$ cat src/rtl/mem_bus_initiator.sv
// mem_bus_initiator
//   CPU-side initiator for the shared memory bus. Two internal clients
//   (instruction fetch, read-only; load/store unit, read/write with byte
//   enables) are arbitrated round-robin. One transaction at a time is
//   carried to the bus, and the winner gets a one-cycle done pulse.
//
//   Optional feature macro: MEM_TIMEOUT_EN
//     When it is defined, a WAIT-cycle limit (TIMEOUT_CYCLES) aborts a bus
//     transaction that never sees ready. The abort sets the sticky o_error
//     output and returns data 0 to the winner.
//
// Ports
//   i_clock, i_reset            clock (rising edge), synchronous active-high reset
//   i_fetch_req/_address        fetch request (held until done), word address
//   o_fetch_data/_done          fetch read data, one-cycle completion pulse
//   i_data_req/_write/_address  load/store request, 1 = store, address
//   i_data_wdata/_byte_en       store data and byte enables
//   o_data_rdata/_done          load data, one-cycle completion pulse
//   o_mem_address/_wdata/_byte_en  bus request fields (byte_en all ones on reads)
//   o_mem_read/_write           bus strobes, never both high
//   i_mem_rdata/_ready          responder read data and completion
//   o_error                     sticky timeout flag (MEM_TIMEOUT_EN only)
//
// state   | meaning
// --------+--------------------------------------------------------
// IDLE    | sample both requests, pick a winner, capture its request
// ISSUE   | first strobe cycle; ready is ignored here
// WAIT    | strobe held until ready (or the timeout, when enabled)
// RESPOND | winner's done pulses for one cycle

module mem_bus_initiator #(
  parameter int ADDR_WIDTH = 32,
  parameter int DATA_WIDTH = 32
`ifdef MEM_TIMEOUT_EN
  , parameter int TIMEOUT_CYCLES = 256
`endif
) (
  input  logic                    i_clock,
  input  logic                    i_reset,
  input  logic                    i_fetch_req,
  input  logic [ADDR_WIDTH-1:0]   i_fetch_address,
  output logic [DATA_WIDTH-1:0]   o_fetch_data,
  output logic                    o_fetch_done,
  input  logic                    i_data_req,
  input  logic                    i_data_write,
  input  logic [ADDR_WIDTH-1:0]   i_data_address,
  input  logic [DATA_WIDTH-1:0]   i_data_wdata,
  input  logic [DATA_WIDTH/8-1:0] i_data_byte_en,
  output logic [DATA_WIDTH-1:0]   o_data_rdata,
  output logic                    o_data_done,
  output logic [ADDR_WIDTH-1:0]   o_mem_address,
  output logic [DATA_WIDTH-1:0]   o_mem_wdata,
  output logic [DATA_WIDTH/8-1:0] o_mem_byte_en,
  output logic                    o_mem_read,
  output logic                    o_mem_write,
  input  logic [DATA_WIDTH-1:0]   i_mem_rdata,
  input  logic                    i_mem_ready
`ifdef MEM_TIMEOUT_EN
  , output logic                  o_error
`endif
);

  localparam int BE_W = DATA_WIDTH / 8;

  typedef enum logic [1:0] {
    S_IDLE    = 2'd0,
    S_ISSUE   = 2'd1,
    S_WAIT    = 2'd2,
    S_RESPOND = 2'd3
  } state_t;

  state_t                state_q, state_d;
  logic                  ptr_q, ptr_d;           // 1 = data client favoured on a tie
  logic                  win_data_q, win_data_d; // 1 = current winner is load/store
  logic                  wr_q, wr_d;
  logic [ADDR_WIDTH-1:0] addr_q, addr_d;
  logic [DATA_WIDTH-1:0] wdata_q, wdata_d;
  logic [BE_W-1:0]       be_q, be_d;
  logic [DATA_WIDTH-1:0] fetch_data_q, fetch_data_d;
  logic [DATA_WIDTH-1:0] data_rdata_q, data_rdata_d;
  logic                  grant_data;

`ifdef MEM_TIMEOUT_EN
  localparam int CNT_W = (TIMEOUT_CYCLES > 1) ? $clog2(TIMEOUT_CYCLES) : 1;
  logic [CNT_W-1:0] cnt_q, cnt_d;
  logic             error_q, error_d;
`endif

  always_comb begin
    state_d      = state_q;
    ptr_d        = ptr_q;
    win_data_d   = win_data_q;
    wr_d         = wr_q;
    addr_d       = addr_q;
    wdata_d      = wdata_q;
    be_d         = be_q;
    fetch_data_d = fetch_data_q;
    data_rdata_d = data_rdata_q;
    grant_data   = 1'b0;
`ifdef MEM_TIMEOUT_EN
    cnt_d        = cnt_q;
    error_d      = error_q;
`endif

    case (state_q)
      S_IDLE: begin
        if (i_fetch_req || i_data_req) begin
          grant_data = i_data_req && (!i_fetch_req || ptr_q);
          // On a tie the pointer moves to the loser, so it wins the next tie.
          if (i_fetch_req && i_data_req) begin
            ptr_d = ~ptr_q;
          end
          win_data_d = grant_data;
          if (grant_data) begin
            addr_d  = i_data_address;
            wr_d    = i_data_write;
            wdata_d = i_data_write ? i_data_wdata : '0;
            be_d    = i_data_write ? i_data_byte_en : '1;
          end else begin
            addr_d  = i_fetch_address;
            wr_d    = 1'b0;
            wdata_d = '0;
            be_d    = '1;
          end
          state_d = S_ISSUE;
        end
      end

      S_ISSUE: begin
`ifdef MEM_TIMEOUT_EN
        // The counter reaches zero on the last permitted WAIT cycle.
        cnt_d = CNT_W'(TIMEOUT_CYCLES - 1);
`endif
        state_d = S_WAIT;
      end

      S_WAIT: begin
        if (i_mem_ready) begin
          if (!wr_q) begin
            if (win_data_q) data_rdata_d = i_mem_rdata;
            else            fetch_data_d = i_mem_rdata;
          end
          state_d = S_RESPOND;
        end
`ifdef MEM_TIMEOUT_EN
        else if (cnt_q == '0) begin
          error_d = 1'b1;
          if (win_data_q) data_rdata_d = '0;
          else            fetch_data_d = '0;
          state_d = S_RESPOND;
        end else begin
          cnt_d = cnt_q - 1'b1;
        end
`endif
      end

      S_RESPOND: begin
        state_d = S_IDLE;
      end

      default: begin
        state_d = S_IDLE;
      end
    endcase
  end

  always_ff @(posedge i_clock) begin
    if (i_reset) begin
      state_q      <= S_IDLE;
      ptr_q        <= 1'b1;
      win_data_q   <= 1'b0;
      wr_q         <= 1'b0;
      addr_q       <= '0;
      wdata_q      <= '0;
      be_q         <= '0;
      fetch_data_q <= '0;
      data_rdata_q <= '0;
`ifdef MEM_TIMEOUT_EN
      cnt_q        <= '0;
      error_q      <= 1'b0;
`endif
    end else begin
      state_q      <= state_d;
      ptr_q        <= ptr_d;
      win_data_q   <= win_data_d;
      wr_q         <= wr_d;
      addr_q       <= addr_d;
      wdata_q      <= wdata_d;
      be_q         <= be_d;
      fetch_data_q <= fetch_data_d;
      data_rdata_q <= data_rdata_d;
`ifdef MEM_TIMEOUT_EN
      cnt_q        <= cnt_d;
      error_q      <= error_d;
`endif
    end
  end

  logic bus_active;
  assign bus_active    = (state_q == S_ISSUE) || (state_q == S_WAIT);

  assign o_mem_address = addr_q;
  assign o_mem_wdata   = wdata_q;
  assign o_mem_byte_en = be_q;
  assign o_mem_read    = bus_active && !wr_q;
  assign o_mem_write   = bus_active && wr_q;

  assign o_fetch_data  = fetch_data_q;
  assign o_data_rdata  = data_rdata_q;
  assign o_fetch_done  = (state_q == S_RESPOND) && !win_data_q;
  assign o_data_done   = (state_q == S_RESPOND) && win_data_q;

`ifdef MEM_TIMEOUT_EN
  assign o_error       = error_q;
`endif

endmodule

$ cat config.mk
export PLATFORM = asap7
export DESIGN_NAME = mem_bus_initiator
export DESIGN_NICKNAME = d
export VERILOG_FILES = /design/src/rtl/mem_bus_initiator.sv
export SDC_FILE = /design/constraint.sdc
export NUM_CORES = 1
export LEC_CHECK = 0
export BUFFER_PORTS_ARGS = -buffer_cell BUFx2_ASAP7_75t_R
export CAP_MARGIN = 20
export CORE_MARGIN = 2
export CORE_UTILIZATION = 34
export CORNER = BC
export DETAILED_ROUTE_END_ITERATION = 16
export PLACE_DENSITY_LB_ADDON = 0.08
export SLEW_MARGIN = 20
export SYNTH_ARGS = -nofsm -noshare
export SYNTH_HDL_FRONTEND = slang
export SYNTH_SLANG_ARGS = --single-unit
$ cat constraint.sdc
# times in ps, capacitances in fF
create_clock -name i_clock -period 244 [get_ports i_clock]
set_clock_uncertainty 10 [all_clocks]
set_input_delay 36.6 -clock i_clock [delete_from_list [all_inputs] [get_ports i_clock]]
set_output_delay 36.6 -clock i_clock [all_outputs]
set_load 3 [all_outputs]
==> summary.md, run 1 <==
| Metric | Value |
|---|---|
| H-tree depth | 4 |
| Routed wire length | 3.065 mm |
| Final period util | 94.00% |
| Core footprint | 292.1 um^2 |
| Slew Viols, Final | 0 |
| Ys Warns | 1 |
| Synth Area per Inst | 0.1321 um^2 |
| Clock Latency Late Sink | 61 ps |
| Layout Cells excl Fill | 1330 |
| Worst vdd ir | 5.259 mV |
| Clock Tree Buf Depth | 2 |
| Post-DP Area | 121.2 um^2 |
| Synth area leader | DFFHQNx1 |
| CP arrival | 183 ps |
| Fillers | 1616 |
| Area Growth Syn to Fin | 38.48% |
| Max-cap violations | 0 |
| Iter 0 DRT Violations | 155 |
| M4 WL | 315 um |
| Root buffer selected by CTS | BUFx4 |
| Synth Net Count | 905 |
| Vias | 8510 |
| Outcome | complete, no violations |
| Relative slew margins | 40.25% |
| Number of distinct library cells after synthesis | 23 |
| Routed len/inst | 2.305 um |
| F_max | 4360 MHz |
| Final hold slack | 0.3966 ps |
| Top-area cell type share of the netlist area | 39.42% |
| Initial Util | 34.70% |
| Multi-input logic area | 47.43 um^2 |
| Final Hold Viols | 0 |
| Pin count of the biggest net entering global routing | 65 |
| Clk sinks | 137 |
| WHS Path Cells | 3 |
| Share of cells above drive strength 1 | 48.59% |
| Top cells by instance count after synthesis | INVx1, DFFHQNx1, NOR2x1 |
| CP Launch Type | register |
| Worst Hold Class | input port to register |
| Required @ worst endpoint | 197 ps |
| DR DRC count | 0 |
| Nets | 1330 |
| Ports | 274 |
| Register area share after synthesis | 39.42% |
| Crit path max fanout | 9 |
| Vias in the first global route | 8317 |
| Total track usage | 7.986% |
| Leakage power | 76.36 nW |
| Num CTS Buffers | 17 |
| Async SR Flop Fraction | 0% |
| RSZ-0062 raised after global routing | no |
| Inst Count DP | 1114 |
| Worst R2R Start | state_q[0] |
| Final Wtd Congestion | 0.5341 |
| Post-route ant nets | 0 |
| Highest metal used | M5 |
| Reg2reg end | o_mem_address[18] |
| Number of port buffers | 273 |
| Synthesized instance count | 767 |
| Main synth FF type | DFFHQNx1 |
| CTS tree | built |
| Final setup violation count | 0 |
| HP Start | i_reset |
| Die width | 21.26 um |
| Ranking of synthesized cells by area | DFFHQNx1, AOI221x1, NOR2x1, INVx1, OA21x2 |
| DRT M2 WL | 1.166 mm |
| R2R depth | 5 |
| Antenna cells | 0 |
| Routed wl M3 | 1.401 mm |
| First-pass GRT wire length | 4.632 mm |
| Die height | 21.26 um |
| Hold EP | o_fetch_data[28] |
| FF-to-FF setup slack | 22 ps |
| Yosys reg bits | 137 |
| Setup TNS | 0 ps |
| Pwr Density | 19130 nW/um^2 |
| Syn Std Cell Area | 101.3 um^2 |
| Design Area, Final | 140.3 um^2 |
| Total congestion overflow | 0 |
| Post-DP HPWL | 2.114 mm |
| Critical path class | register to output port |
| Die area | 452.2 um^2 |
| Total power | 0.002685 W |
| Vias per cell | 6.398 |
| Pre-antenna DRT Iters | 4 |
| Worst-path clk slew | 12 ps |
| Worst setup EP type | output port |
| Final min period | 229.3 ps |
| Most used standard cell by instance count after synthesis | INVx1 |
| Register area | 39.96 um^2 |
| Worst-Margin Slew | 191.2 ps |
| Cell row count | 63 |
==> worst max-delay path, stage by stage (launching register included) <==
cell and delay, ps:
DFFHQNx1 57, XNOR2x2 37, NOR2x1 8, BUFx2 18
==> layout by cell type (no fill, tap or decap), types with 2 or more instances in the layout <==
master	Yosys	layout
AND3x1	3	3
AND4x1	3	2
AND5x1	32	32
AO21x1	33	33
AOI221x1	100	100
BUFx10	0	16
BUFx2	47	457
BUFx24	0	2
BUFx3	11	14
BUFx6f	7	8
DFFHQNx1	137	136
INVx1	173	173
INVx3	1	6
INVx5	0	3
NAND2x1	35	35
NOR2x1	101	101
OA21x2	67	67
OR4x1	2	2
==> worst max-delay path by stage <==
| stage | from | to | slack [ps] | cells after the start |
|---|---|---|---|---|
| 4_1_cts | state_q[1] | o_mem_write | 11 | 3 |
| 3_5_place_dp | state_q[0] | o_mem_address[10] | 41 | 4 |
| 5_1_grt | state_q[1] | o_mem_write | 7 | 3 |
| 6_report | state_q[1] | o_mem_write | 15 | 3 |
| 2_1_floorplan | ptr_q | o_mem_wdata[17] | 75 | 5 |
| 3_3_place_gp | state_q[0] | o_mem_address[24] | 41 | 4 |
==> kinds of logic (layout without fill, tap and decap cells) <==
family | after synthesis | count (layout) | share of synthesized area (%)
AND/OR/NAND/NOR | 179 | 179 | 16.50
AO/OA/AOI/OAI | 202 | 202 | 29.97
buffers and inverters | 247 | 684 | 13.80
XOR/XNOR | 2 | 2 | 0.3165
flip-flops | 137 | 137 | 39.42
==> sequential cells by signal (all words and copies together), names as in the netlist <==
signal / count
wr_q: 1
o_fetch_data: 32
o_mem_wdata: 32
ptr_q: 1
state_q: 2
o_mem_address: 32
win_data_q: 1
o_mem_byte_en: 4
o_data_rdata: 32
==> timing repair <==
action / CTS / global route
setup buffers: 1 / 0
hold endpoints to repair: 133 / 0
gates resized for setup: 4 / 0
hold buffers: 184 / 0
setup endpoints to repair: 1 / 0
==> per-stage QoR <==
step / setup WS [ps] / util, %
2_1_floorplan: 74.83 / -
3_3_place_gp: 40.52 / 41.49
3_5_place_dp: 41.00 / 41.49
4_1_cts: 11.18 / 48.05
5_1_grt: 7.077 / 48.05
6_report: 14.65 / 48.05
==> power breakdown <==
| group | internal (W) | switching (W) |
|---|---|---|
| Combinational | 0.000348 | 0.000408 |
| Clock | 0.000505 | 0.000392 |
| Sequential | 0.000972 | 0.0000586 |
==> cell type report <==
| cell class | count | share of cell area (%) |
|---|---|---|
| clock inverters | 11 | 1.039 |
| repair buffers | 479 | 25.70 |
| clock buffers | 20 | 2.930 |
| multi-input cells | 383 | 33.79 |
| well taps | 126 | 2.618 |
| flip-flops and latches | 137 | 28.47 |
| inverters | 174 | 5.444 |
==> routing by layer <==
metal	global-route usage, %	up-vias
M3	15.26	447
M5	3.256	0
M4	4.206	162
M2	16.46	4474
M6	0	0
M7	0	-
M1	-	3427
No activity file was read; power rests on OpenSTA's default activity.
==> inputs of run 2 (changes only) <==
--- a/config.mk
+++ b/config.mk
@@ -5,12 +5,12 @@
 export SDC_FILE = /design/constraint.sdc
 export NUM_CORES = 1
 export LEC_CHECK = 0
-export BUFFER_PORTS_ARGS = -buffer_cell BUFx2_ASAP7_75t_R
-export CAP_MARGIN = 20
+export CAP_MARGIN = 10
 export CORE_MARGIN = 2
 export CORE_UTILIZATION = 34
 export CORNER = BC
 export DETAILED_ROUTE_END_ITERATION = 16
+export DONT_BUFFER_PORTS = 1
 export PLACE_DENSITY_LB_ADDON = 0.08
 export SLEW_MARGIN = 20
 export SYNTH_ARGS = -nofsm -noshare
==> run 2 against run 1 <==
Effect of this change: the flow now finishes with violations (hold timing); via count decreased by 1.1%; critical path depth unchanged; register-to-register slack got worse by 7 ps; global-route usage decreased by 0.47 points; worst hold slack got worse by 20 ps; combinational power decreased by 8.1%; maximum frequency decreased by 0.92%; die area unchanged; largest power group is now clock; highest routed layer unchanged.
==> summary.md, run 2 (synthesis results as in run 1) <==
| Metric | Value |
|---|---|
| First-pass GRT wire length | 4.329 mm |
| Total congestion overflow | 0 |
| Worst-path clk slew | 12 ps |
| Core Util, Final | 46.63% |
| Setup TNS | 0 ps |
| Nets | 1255 |
| Number of port buffers | 0 |
| Max-cap violations | 0 |
| Critical path buffers and inverters | 2 |
| Die width | 21.26 um |
| CP delay by family, top | flip-flops |
| Num CTS Buffers | 17 |
| Required @ worst endpoint | 197 ps |
| Iter 0 DRT Violations | 110 |
| Routed len/inst | 2.440 um |
| Worst-Margin Slew | 197.2 ps |
| H-tree depth | 4 |
| CP max-delay cell | DFFHQNx1 |
| Final period util | 94.87% |
| FF-to-FF setup slack | 15 ps |
| Worst path max stage delay | 49 ps |
| CP arrival | 185 ps |
| # Post-CTS Setup Buffers | 0 |
| Pre-antenna DRT Iters | 4 |
| Worst setup EP type | output port |
| Area Growth Syn to Fin | 34.38% |
| Outcome | finished with violations |
| M2 usage | 14.70% |
| Pre-CTS WS | 36.49 ps |
| Total track usage | 7.517% |
| Final hold slack | -19.15 ps |
| Clock Latency Late Sink | 60 ps |
| Final min period | 231.5 ps |
| Clock Tree Buf Depth | 2 |
| Clk sinks | 137 |
| Most frequent cells in the layout | BUFx2, INVx1, DFFHQNx1, NOR2x1, AOI221x1 |
| Commonest non-fill, non-tap cell in the layout | BUFx2 |
| Pwr Density | 20470 nW/um^2 |
| Final Worst Setup Slack | 12.52 ps |
| Vias in the first global route | 7359 |
| RSZ-0062 raised after global routing | no |
| F_max | 4320 MHz |
| CP Cell Sequence | BUFx3 > OR3x1 > INVx1 |
| Share of cells above drive strength 1 | 45.13% |
| CP Launch Type | register |
| GR Util M3 | 13.42% |
| Critical path class | register to output port |
| Worst Hold Class | input port to register |
| Relative slew margins | 38.37% |
| Worst vdd ir | 6.154 mV |
| Core footprint | 292.1 um^2 |
| Grt peak-use layer | M2 |
| Root buffer selected by CTS | BUFx4 |
| Vias | 8420 |
| Final Wtd Congestion | 0.5434 |
| M4 Use GR | 4.641% |
| DR DRC count | 0 |
| Register area | 39.95 um^2 |
| Failing checks | hold timing |
| Routed wire length | 3.065 mm |
| Fillers | 1475 |
| Antenna cells | 0 |
| Crit path max fanout | 11 |
| Ports | 274 |
| Vias per cell | 6.704 |
| Cell row count | 63 |
| Initial Util | 34.70% |
| Slew Viols, Final | 0 |
| Die height | 21.26 um |
| Post-route ant nets | 0 |
| CTS Hold Bufs | 175 |
| Post-DP HPWL | 2.000 mm |
| Die area | 452.2 um^2 |
| Pin count of the biggest net entering global routing | 103 |
| Final Hold Viols | 54 |
| CTS tree | built |
| Leakage power | 74.30 nW |
| Multi-input logic area | 47.43 um^2 |
| Final setup violation count | 0 |
==> run 2: changes by cell type in the layout (fill, tap and decap cells not counted), moves of 2 or more <==
cell,before,now
BUFx3,14,11
BUFx6f,8,6
BUFx2,457,385
CKINVDCx5p33,1,3
INVx5,3,1
INVx3,6,2
INVx6,1,3
==> run 2: final cells by class <==
cell class	count	share of cell area [%]
Clock inverter	9	1.349
Tap cell	126	2.698
Timing Repair Buffer	404	22.32
Multi-Input combinational cell	383	34.82
Inverter	174	5.610
Sequential cell	137	29.33
Clock buffer	23	3.865
==> run 2: worst reg2reg max path, delay by kind of cell (launching register included) <==
family / cells / stage delay, ps
buffers and inverters: 2 / 54
AOI/OAI and AO/OA: 3 / 103
DFF: 1 / 57
==> run 2: final timing paths <==
check,to,cells after the start,startpoint
worst max-delay path,o_data_done,3,win_data_q
worst min-delay path,o_mem_address[29],3,i_fetch_address[29]
worst max register to register,o_mem_address[9],5,state_q[0]
worst min register to register,o_fetch_data[31],1,o_fetch_data[31]
==> run 2: routing by layer <==
layer	routed length [um]	share of wire, %	up-vias
M5	229	7.5	0
M1	-	-	3278
M6	0	0	0
M3	1411	46	474
M2	1093	36	4493
M4	331	11	175
M7	0	0	-
==> run 2: metrics by stage <==
step                cells  power (W)  area, um^2  hold WS, ps
floorplan             767   0.001553       101.3        30.61
global placement      837   0.001552       100.5        32.12
detailed placement    837   0.001554       100.5        31.80
CTS                  1044   0.002702       120.5       -26.99
global route         1256   0.002866       136.2       -20.12
finish               1256   0.002789       136.2       -19.15
==> run 2: power by group <==
| part | leakage [nW] | internal, W | total (W) | switching (W) |
|---|---|---|---|---|
| combinational | 46.0 | 0.000314 | 0.000696 | 0.000382 |
| clock | 5.94 | 0.000646 | 0.00106 | 0.000414 |
| sequential | 22.3 | 0.000972 | 0.00103 | 0.0000606 |
| total | 74.3 | 0.00193 | 0.00279 | 0.000856 |
